File: config.mk
export PLATFORM = asap7
export DESIGN_NAME = console_writer
export DESIGN_NICKNAME = d
export VERILOG_FILES = /design/src/rtl/console_pkg.sv /design/src/rtl/console_cursor.sv /design/src/rtl/console_writer.sv
export SDC_FILE = /design/constraint.sdc
export NUM_CORES = 1
export LEC_CHECK = 0
export ABC_CLOCK_PERIOD_IN_PS = 505
export BUFFER_PORTS_ARGS = -buffer_cell BUFx2_ASAP7_75t_R
export CORE_MARGIN = 1
export CORE_UTILIZATION = 25
export CORNER = TC
export DETAILED_ROUTE_END_ITERATION = 8
export SLEW_MARGIN = 0
export SYNTH_ARGS = -nofsm -noshare
export SYNTH_HDL_FRONTEND = slang
export SYNTH_SLANG_ARGS = --single-unit
export TNS_END_PERCENT = 1
File: constraint.sdc
# times in ps, capacitances in fF
create_clock -name writeClock -period 505 [get_ports writeClock]
set_input_delay 50.5 -clock writeClock [delete_from_list [all_inputs] [get_ports writeClock]]
set_output_delay 50.5 -clock writeClock [all_outputs]
set_load 10 [all_outputs]
File: src/rtl/console_pkg.sv
// Shared definitions for the console write path: screen geometry, control codes and FSM states.
package console_pkg;

    localparam int ADDR_W = 13;
    localparam int COL_W  = 7;
    localparam int ROW_W  = 6;
    localparam int COLS   = 100;
    localparam int ROWS   = 60;

    localparam logic [7:0] BLANK_CHAR = 8'h20;
    localparam logic [7:0] CHAR_BS    = 8'h08;
    localparam logic [7:0] CHAR_LF    = 8'h0A;
    localparam logic [7:0] CHAR_FF    = 8'h0C;
    localparam logic [7:0] CHAR_CR    = 8'h0D;

    localparam logic [COL_W-1:0]  LAST_COL       = COL_W'(COLS - 1);
    localparam logic [ROW_W-1:0]  LAST_ROW       = ROW_W'(ROWS - 1);
    localparam logic [ADDR_W-1:0] ROW_STRIDE     = ADDR_W'(COLS);
    localparam logic [ADDR_W-1:0] ROW_CLEAR_LAST = ADDR_W'(COLS - 1);
    localparam logic [ADDR_W-1:0] ALL_CLEAR_LAST = ADDR_W'(COLS * ROWS - 1);

    typedef enum logic [1:0] {
        IDLE,
        CLEAR_ROW,
        CLEAR_ALL
    } state_t;

endpackage

File: src/rtl/console_cursor.sv
// Cursor position for the console writer; rowBase tracks row*COLS incrementally so no multiplier is needed.
module console_cursor
    import console_pkg::*;
(
    input  logic              writeClock,
    input  logic              resetN,
    input  logic              inc,
    input  logic              dec,
    input  logic              cr,
    input  logic              newLine,
    input  logic              home,
    output logic [COL_W-1:0]  col,
    output logic [ROW_W-1:0]  row,
    output logic [ADDR_W-1:0] rowBase,
    output logic              lastCol
);

    logic advance;

    assign lastCol = (col == LAST_COL);
    // A printable in the last column behaves like a newline after its write
    assign advance = newLine | (inc & lastCol);

    always_ff @(posedge writeClock or negedge resetN) begin
        if (!resetN) begin
            col     <= '0;
            row     <= '0;
            rowBase <= '0;
        end else if (home) begin
            col     <= '0;
            row     <= '0;
            rowBase <= '0;
        end else begin
            if (advance || cr) begin
                col <= '0;
            end else if (inc) begin
                col <= col + COL_W'(1);
            end else if (dec && (col != '0)) begin
                col <= col - COL_W'(1);
            end

            if (advance) begin
                if (row == LAST_ROW) begin
                    row     <= '0;
                    rowBase <= '0;
                end else begin
                    row     <= row + ROW_W'(1);
                    rowBase <= rowBase + ROW_STRIDE;
                end
            end
        end
    end

endmodule

File: src/rtl/console_writer.sv
// Write side of the text console: byte stream in, character RAM writes out, with CR/LF/BS/FF handling.
// Define CONSOLE_CLEAR_ON_RESET_EN to blank the whole screen after every reset.
module console_writer
    import console_pkg::*;
(
    input  logic              writeClock,
    input  logic              resetN,
    input  logic [7:0]        byteIn,
    input  logic              byteValid,
    output logic              byteReady,
    output logic [ADDR_W-1:0] addrWChar,
    output logic [7:0]        dataWChar,
    output logic              weChar,
    output logic [COL_W-1:0]  cursorCol,
    output logic [ROW_W-1:0]  cursorRow,
    output logic              busy
);

`ifdef CONSOLE_CLEAR_ON_RESET_EN
    localparam state_t RESET_STATE = CLEAR_ALL;
`else
    localparam state_t RESET_STATE = IDLE;
`endif

    state_t            state;
    logic [ADDR_W-1:0] clearCnt;
    logic [ADDR_W-1:0] rowBase;
    logic              lastCol;
    logic              accept;
    logic              incC, decC, crC, nlC, homeC;

    assign byteReady = (state == IDLE);
    assign busy      = ~byteReady;
    assign accept    = byteValid & byteReady;

    always_comb begin
        incC  = 1'b0;
        decC  = 1'b0;
        crC   = 1'b0;
        nlC   = 1'b0;
        homeC = 1'b0;
        if (accept) begin
            unique case (byteIn)
                CHAR_CR: crC   = 1'b1;
                CHAR_LF: nlC   = 1'b1;
                CHAR_BS: decC  = 1'b1;
                CHAR_FF: homeC = 1'b1;
                default: incC  = 1'b1;
            endcase
        end
    end

    console_cursor cursor (
        .writeClock (writeClock),
        .resetN     (resetN),
        .inc        (incC),
        .dec        (decC),
        .cr         (crC),
        .newLine    (nlC),
        .home       (homeC),
        .col        (cursorCol),
        .row        (cursorRow),
        .rowBase    (rowBase),
        .lastCol    (lastCol)
    );

    // Clear writes trail the state by one cycle, so the wrapping character's write never collides with them
    always_ff @(posedge writeClock or negedge resetN) begin
        if (!resetN) begin
            state     <= RESET_STATE;
            clearCnt  <= '0;
            weChar    <= 1'b0;
            addrWChar <= '0;
            dataWChar <= '0;
        end else begin
            weChar <= 1'b0;
            unique case (state)
                IDLE: begin
                    clearCnt <= '0;
                    if (incC) begin
                        weChar    <= 1'b1;
                        addrWChar <= rowBase + ADDR_W'(cursorCol);
                        dataWChar <= byteIn;
                        if (lastCol) state <= CLEAR_ROW;
                    end else if (decC && (cursorCol != '0)) begin
                        weChar    <= 1'b1;
                        addrWChar <= rowBase + ADDR_W'(cursorCol) - ADDR_W'(1);
                        dataWChar <= BLANK_CHAR;
                    end else if (nlC) begin
                        state <= CLEAR_ROW;
                    end else if (homeC) begin
                        state <= CLEAR_ALL;
                    end
                end
                CLEAR_ROW: begin
                    weChar    <= 1'b1;
                    addrWChar <= rowBase + clearCnt;
                    dataWChar <= BLANK_CHAR;
                    if (clearCnt == ROW_CLEAR_LAST) state <= IDLE;
                    else                            clearCnt <= clearCnt + ADDR_W'(1);
                end
                CLEAR_ALL: begin
                    weChar    <= 1'b1;
                    addrWChar <= clearCnt;
                    dataWChar <= BLANK_CHAR;
                    if (clearCnt == ALL_CLEAR_LAST) state <= IDLE;
                    else                            clearCnt <= clearCnt + ADDR_W'(1);
                end
                default: state <= IDLE;
            endcase
        end
    end

endmodule

==> results.ini, run 1 <==
[grt]
globalRoute.busiestLayer=M2
maximum_number_of_pins_on_one_net_before_global_route_repair=37
grt_util_m3_pct=10.0
grt_pass1_wl_um=2350
first_global_vias=4550
grt.m4_usage_pct=1.81
overflow=0
grt.m2_usage_pct=12.9
grt_usage_pct=5.26

[worst_setup_path]
path_delay_family=compound AO/OA/AOI/OAI gates
r2r_cells=8
regToRegStartpoint=cursor.rowBase[2]$_DFFE_PN0P_
worst_path_maximum_fanout=14
max_stage_delay_ps=115
arrival_ps=485
critical_path_depth=8
timing.critical_path.cells=NOR2x1, XNOR2x1, OR3x1, OR5x1, OA31x2, OA21x2, OA33x2, OA211x2
timing.reg2reg.setup_slack_ps=79
startpoint_class_of_the_critical_path=flop
path_class=reg -> reg
critPathCapture=addrWChar[10]$_DFFE_PN0P_
critical-path-slowest-cell=DFFASRHQNx1_ASAP7_75t_R
rr_endpoint=addrWChar[10]$_DFFE_PN0P_
crit_start=cursor.rowBase[2]$_DFFE_PN0P_
critical_path.n_buffers_inverters=0
cp.required_ps=564
timing.critical_path.to_type=flop

[final_layout]
mostFrequentLayoutCells=DFFASRHQNx1_ASAP7_75t_R, TIEHIx1_ASAP7_75t_R, INVx1_ASAP7_75t_R
layout-drive-gt1-share_pct=36.4
antenna-diode-count=0
post-route-cell-area_um2=79.0
layout.filler_cells=1297
stdcell_count=727
combined_flip_flop_and_latch_cell_area_um2=23.1
finish.net_count=611
multi_input_comb_area_um2=40.6
syn_to_final_growth_pct=13.0

[clocking]
clock_sinks=61
worst_skew_pair.late_latency_ps=64
cts-htree-levels=3
total_cts_buffers=9
post_cts_resize_count=0
post-cts-setup-buffer-count=0
tritoncts=done
clk_transition_reported_paths_ps=23
clock-root-buffer=BUFx4_ASAP7_75t_R
max-clock-path-buffers=2

[timing]
final-hold-violation-count=0
post-route-worst-setup-slack_ps=79.1
finClkSkew_ps=5.17
timing.max_slew.rel_slack_pct=46.0
worst-slew-pin-transition_ps=173
min_period_over_period_pct=84.3
achievable-frequency_mhz=2350
finalSetupTns_ps=0
timing.final.setup_violations=0
layout_min_cycle_time_ps=426
final-max-slew-violation-count=0
unrepaired_setup_endpoints_after_global_routing=false

[route]
route.vias.total=5047
route.final.wire_length_um=1500
drt.antenna.violating_nets=0
detail_route.iter0.violations=145
detailedRoute.firstPassIterationCount=4
drt-vias-per-instance=6.94
detail_route.wl_per_cell_um=2.06
drc=0

[placement]
post-place-cells=710
dp.final_hpwl_um=1160
dpl-instance-area_um2=77.1
pre_cts_ws_ps=83.3
io_buffers=47
gp_routability_congestion=0.557

[floorplanning]
placementRows=61
dieArea_um2=350
die_height_um=18.7
top_level_ports=48
fp.coreArea_um2=275
initial_utilization_pct=25.4
fp.dieW_um=18.7

[logic_synthesis]
synth_ff_type=DFFASRHQNx1_ASAP7_75t_R
synth-warning-count=1
ys_types=51
synth.ff_latch_count=61
synth_cells=508
synth_seq_area_share_pct=33.1
post_synth_instance_area_um2=69.9
async_set_or_reset_register_ratio_after_synthesis_pct=100
postSynthAreaPerCell_um2=0.138

[flow_run]
maxCapViolCount=0

[min_path]
type_of_the_most_critical_hold_path=in -> reg

[power_and_ir_drop]
worst_ir_drop_vdd_v=0.00468
power-per-cell-area_nw_per_um2=5610
cellLeakagePower_nw=68.3

[status]
run_status=finished clean

sequential cells by signal, summed over array words and instances (netlist names):
signal	flops
addrWChar	13
cursor.col	7
weChar	1
dataWChar	8
cursor.rowBase	11
cursor.row	6
state	2
clearCnt	13
cell type report:
cell class / count / share of cell area (%)
Multi-Input combinational cell: 348 / 51.4
Sequential cell: 61 / 29.3
Timing Repair Buffer: 60 / 5.76
Tap cell: 122 / 4.51
Tie cell: 61 / 3.38
Inverter: 59 / 3.34
Clock buffer: 12 / 1.83
Clock inverter: 4 / 0.462
worst min path at each step:
stage                                        start                  endpoint  depth (start not counted)
final                                    byteIn[1]  dataWChar[1]$_DFFE_PN0P_                          2
after global routing                     byteIn[5]  dataWChar[5]$_DFFE_PN0P_                          2
after global placement    addrWChar[6]$_DFFE_PN0P_  addrWChar[6]$_DFFE_PN0P_                          1
after CTS                                byteIn[3]  dataWChar[3]$_DFFE_PN0P_                          2
after floorplan                             resetN  addrWChar[0]$_DFFE_PN0P_                          0
after detailed placement  addrWChar[5]$_DFFE_PN0P_  addrWChar[5]$_DFFE_PN0P_                          1
what timing repair did:
action | 4_1_cts | 5_1_grt
endpoints found under the setup margin | 0 | 0
hold buffers | 0 | 1
hold endpoints to repair | 0 | 1
synthesized netlist by cell type (all sizes together) (6+ instances only):
| master | count | area share [%] |
|---|---|---|
| AND3 | 29 | 3.6 |
| OA22 | 10 | 2.1 |
| OA211 | 9 | 1.5 |
| XOR2 | 10 | 2.3 |
| XNOR2 | 41 | 9.5 |
| AND2 | 22 | 2.8 |
| MAJ | 7 | 1.3 |
| BUF | 39 | 5.0 |
| AOI21 | 10 | 1.7 |
| OR3 | 17 | 2.1 |
| OR4 | 10 | 1.5 |
| AND5 | 6 | 1.5 |
| OAI21 | 20 | 3.3 |
| DFFASRHQN | 61 | 33 |
| AO32 | 10 | 1.7 |
| AO21 | 30 | 3.8 |
| AO221 | 6 | 1.3 |
| INV | 59 | 3.8 |
| OR2 | 16 | 2.0 |
| NOR2 | 18 | 2.3 |
| OA21 | 19 | 2.8 |
| NAND2 | 17 | 2.2 |
metrics by stage:
stage / hold slack (ps) / util, % / total power, mW
after global placement: 58.2 / 28.0 / 0.332
after floorplan: 29.3 / - / 0.308
after CTS: 2.54 / 28.7 / 0.446
after detailed placement: 58.1 / 28.0 / 0.333
after global routing: 4.00 / 28.7 / 0.459
final: 7.61 / 28.7 / 0.443
worst reg2reg max path, stage by stage (launching register included):
cell and delay (ps):
DFFASRHQNx1_ASAP7_75t_R 115, NOR2x1_ASAP7_75t_R 47, XNOR2x1_ASAP7_75t_R 37, OR3x1_ASAP7_75t_R 33
OR5x1_ASAP7_75t_R 56, OA31x2_ASAP7_75t_R 34, OA21x2_ASAP7_75t_R 27, OA33x2_ASAP7_75t_R 35
OA211x2_ASAP7_75t_R 38
cells by family after synthesis:
kind of cell / synth area share, %
xor gates and xnor gates: 11.8
DFF: 33.1
other: 0.0626
and+or+nand+nor: 21.4
AOI/OAI and AO/OA: 23.6
adders and majority gates: 1.34
buffers and inverters: 8.76
metal layers:
layer	routed length (µm)	share of wire [%]
M7	0	0
M6	0	0
M5	27	1.8
M4	121	8.1
M3	712	47
M2	639	43
where the power goes:
group | internal, mW | total (mW) | switching (mW) | leakage [nW]
combinational | 0.0896 | 0.185 | 0.0958 | 56.0
sequential | 0.127 | 0.144 | 0.0171 | 10.1
clock | 0.0558 | 0.114 | 0.0582 | 2.23
total | 0.272 | 0.443 | 0.171 | 68.3
(Power assumes the default switching activity.)
==> inputs of run 2 (changes only) <==
--- a/config.mk
+++ b/config.mk
@@ -5,7 +5,7 @@
 export SDC_FILE = /design/constraint.sdc
 export NUM_CORES = 1
 export LEC_CHECK = 0
-export ABC_CLOCK_PERIOD_IN_PS = 505
+export ABC_CLOCK_PERIOD_IN_PS = 410
 export BUFFER_PORTS_ARGS = -buffer_cell BUFx2_ASAP7_75t_R
 export CORE_MARGIN = 1
 export CORE_UTILIZATION = 25
==> constraint.sdc (replaced) <==
# times in ps, capacitances in fF
create_clock -name writeClock -period 410 [get_ports writeClock]
set_input_delay 41 -clock writeClock [delete_from_list [all_inputs] [get_ports writeClock]]
set_output_delay 41 -clock writeClock [all_outputs]
set_load 10 [all_outputs]
==> run 2 against run 1 <==
Compared with the run above:
- first-iteration DRC count rose by 4.1%
- critical path type unchanged
- highest routed layer is now M6
- clock power rose by 34%
- hold slack got worse by 4.9 ps
- power rose by 28%
- setup slack got worse by 64 ps
- non-clock buffer count rose by 36
- die area did not move
==> results.ini, run 2 (synthesized netlist as in run 1, its figures left out) <==
[status]
run_status=finished clean

[worst_setup_path]
timing.critical_path.cells=OA22x2, OA22x2, MAJx3, XNOR2x2, AND3x1, XNOR2x2, AND2x2, OA33x2
max_stage_delay_ps=90
timing.reg2reg.setup_slack_ps=15
cp.required_ps=468
r2r_cells=8
critical-path-slowest-cell=DFFASRHQNx1_ASAP7_75t_R
timing.critical_path.to_type=flop
crit_start=cursor.rowBase[3]$_DFFE_PN0P_
path_class=reg -> reg
rr_endpoint=addrWChar[8]$_DFFE_PN0P_
arrival_ps=453
worst_path_maximum_fanout=7
startpoint_class_of_the_critical_path=flop
regToRegStartpoint=cursor.rowBase[3]$_DFFE_PN0P_
critPathCapture=addrWChar[8]$_DFFE_PN0P_

[final_layout]
layout-drive-gt1-share_pct=39.9
antenna-diode-count=0
layout_top_registers=addrWChar: 13 flops, clearCnt: 13 flops, cursor.rowBase: 11 flops
layout.filler_cells=1307
syn_to_final_growth_pct=17.6
mostFrequentLayoutCells=DFFASRHQNx1_ASAP7_75t_R, TIEHIx1_ASAP7_75t_R, INVx1_ASAP7_75t_R
finish.net_count=647

[timing]
worst-slew-pin-transition_ps=149
min_period_over_period_pct=96.3
worst_hold_slack_ps=2.69
final-max-slew-violation-count=0
achievable-frequency_mhz=2530
unrepaired_setup_endpoints_after_global_routing=false
timing.max_slew.rel_slack_pct=53.6
finClkSkew_ps=4.58
final-hold-violation-count=0
timing.final.setup_violations=0
layout_min_cycle_time_ps=395
finalSetupTns_ps=0

[power_and_ir_drop]
power-per-cell-area_nw_per_um2=6900
cellLeakagePower_nw=74.7
worst_ir_drop_vdd_v=0.00491

[floorplanning]
placementRows=61
top_level_ports=48
fp.dieW_um=18.7
dieArea_um2=350
fp.coreArea_um2=275
initial_utilization_pct=25.4
die_height_um=18.7

[clocking]
tritoncts=done
clock_sinks=61
worst_skew_pair.late_latency_ps=65
clk_transition_reported_paths_ps=23
total_cts_buffers=9
cts-htree-levels=3
clock-root-buffer=BUFx4_ASAP7_75t_R
post-cts-setup-buffer-count=0
max-clock-path-buffers=2

[route]
route.vias.total=5167
detailedRoute.firstPassIterationCount=4
detail_route.wl_per_cell_um=2.00
detail_route.iter0.violations=151
drc=0
route.final.wire_length_um=1530
drt.antenna.violating_nets=0
drt-vias-per-instance=6.77

[placement]
dp.final_hpwl_um=1190
gp_routability_congestion=0.562
io_buffers=47

[grt]
overflow=0
grt_usage_pct=5.40
maximum_number_of_pins_on_one_net_before_global_route_repair=36
grt_pass1_wl_um=2370
first_global_vias=4553

[min_path]
type_of_the_most_critical_hold_path=in -> async

[flow_run]
maxCapViolCount=0

==> run 2: cell count changes in the layout (fill, tap and decap cells not counted) <==
cell	previous run	this run
BUFx10_ASAP7_75t_R	0	3
BUFx8_ASAP7_75t_R	3	1
INVx6_ASAP7_75t_R	1	0
INVx3_ASAP7_75t_R	2	0
INVx4_ASAP7_75t_R	1	3
BUFx3_ASAP7_75t_R	12	41
BUFx2_ASAP7_75t_R	48	55
==> run 2: where the power goes <==
| part | switching (mW) | total, mW | internal (mW) |
|---|---|---|---|
| Combinational | 0.127 | 0.244 | 0.117 |
| Sequential | 0.0144 | 0.170 | 0.156 |
| Clock | 0.0713 | 0.153 | 0.0816 |
| Total | 0.212 | 0.567 | 0.355 |
==> run 2: cell type report <==
class                      instances  area (µm²)  share of cell area [%]
clock inverter                     3       0.277                   0.337
sequential                        61        23.1                    28.1
clock buffer                      13        1.71                    2.08
timing repair buffer              96        7.60                    9.24
inverter                          59        2.64                    3.21
tie                               61        2.67                    3.25
multi-input combinational        348        40.6                    49.4
tap                              122        3.56                    4.33
==> run 2: per-stage QoR <==
step / std cells / area [µm²] / power (mW) / util (%) / setup slack, ps
3_5_place_dp: 739 / 79.6 / 0.417 / 29.0 / 19.8
3_3_place_gp: 739 / 79.6 / 0.417 / 29.0 / 24.2
5_1_grt: 763 / 82.2 / 0.587 / 29.9 / 4.32
6_report: 763 / 82.2 / 0.567 / 29.9 / 15.2
2_1_floorplan: 568 / 72.5 / 0.380 / - / 33.3
4_1_cts: 763 / 82.2 / 0.570 / 29.9 / 16.5
==> run 2: timing repair <==
item                                   CTS  global route
gates resized for setup                  0             0
hold buffers                             8             0
endpoints found under the hold margin   25             0
==> run 2: worst max-delay path, delay by kind of cell (launching register included) <==
family	cells	cell delay, ps
DFF	1	90
AOI/OAI and AO/OA	3	116
adders and majority gates	1	37
xor gates and xnor gates	2	78
and+or+nand+nor	2	67
==> run 2: per-layer routing <==
| layer | up-vias | share of wire [%] | wire (µm) | GRT usage [%] |
|---|---|---|---|---|
| M6 | 0 | 0.39 | 6 | 0 |
| M5 | 3 | 1.6 | 25 | 1.13 |
| M4 | 33 | 8.6 | 132 | 1.66 |
| M7 | - | 0 | 0 | 0 |
| M3 | 300 | 47 | 718 | 10.4 |
| M2 | 2870 | 42 | 644 | 13.2 |
| M1 | 1961 | - | - | - |
==> run 2: worst min-delay path by stage <==
stage | cells past startpoint | start | to | slack, ps
after detailed placement | 1 | addrWChar[6]$_DFFE_PN0P_ | addrWChar[6]$_DFFE_PN0P_ | 58
after global routing | 2 | byteValid | dataWChar[4]$_DFFE_PN0P_ | 2
after CTS | 2 | byteValid | dataWChar[4]$_DFFE_PN0P_ | 4
after floorplan | 0 | resetN | addrWChar[0]$_DFFE_PN0P_ | 20
after global placement | 1 | addrWChar[6]$_DFFE_PN0P_ | addrWChar[6]$_DFFE_PN0P_ | 58
final | 2 | resetN | cursor.col[6]$_DFFE_PN0P_ | 3
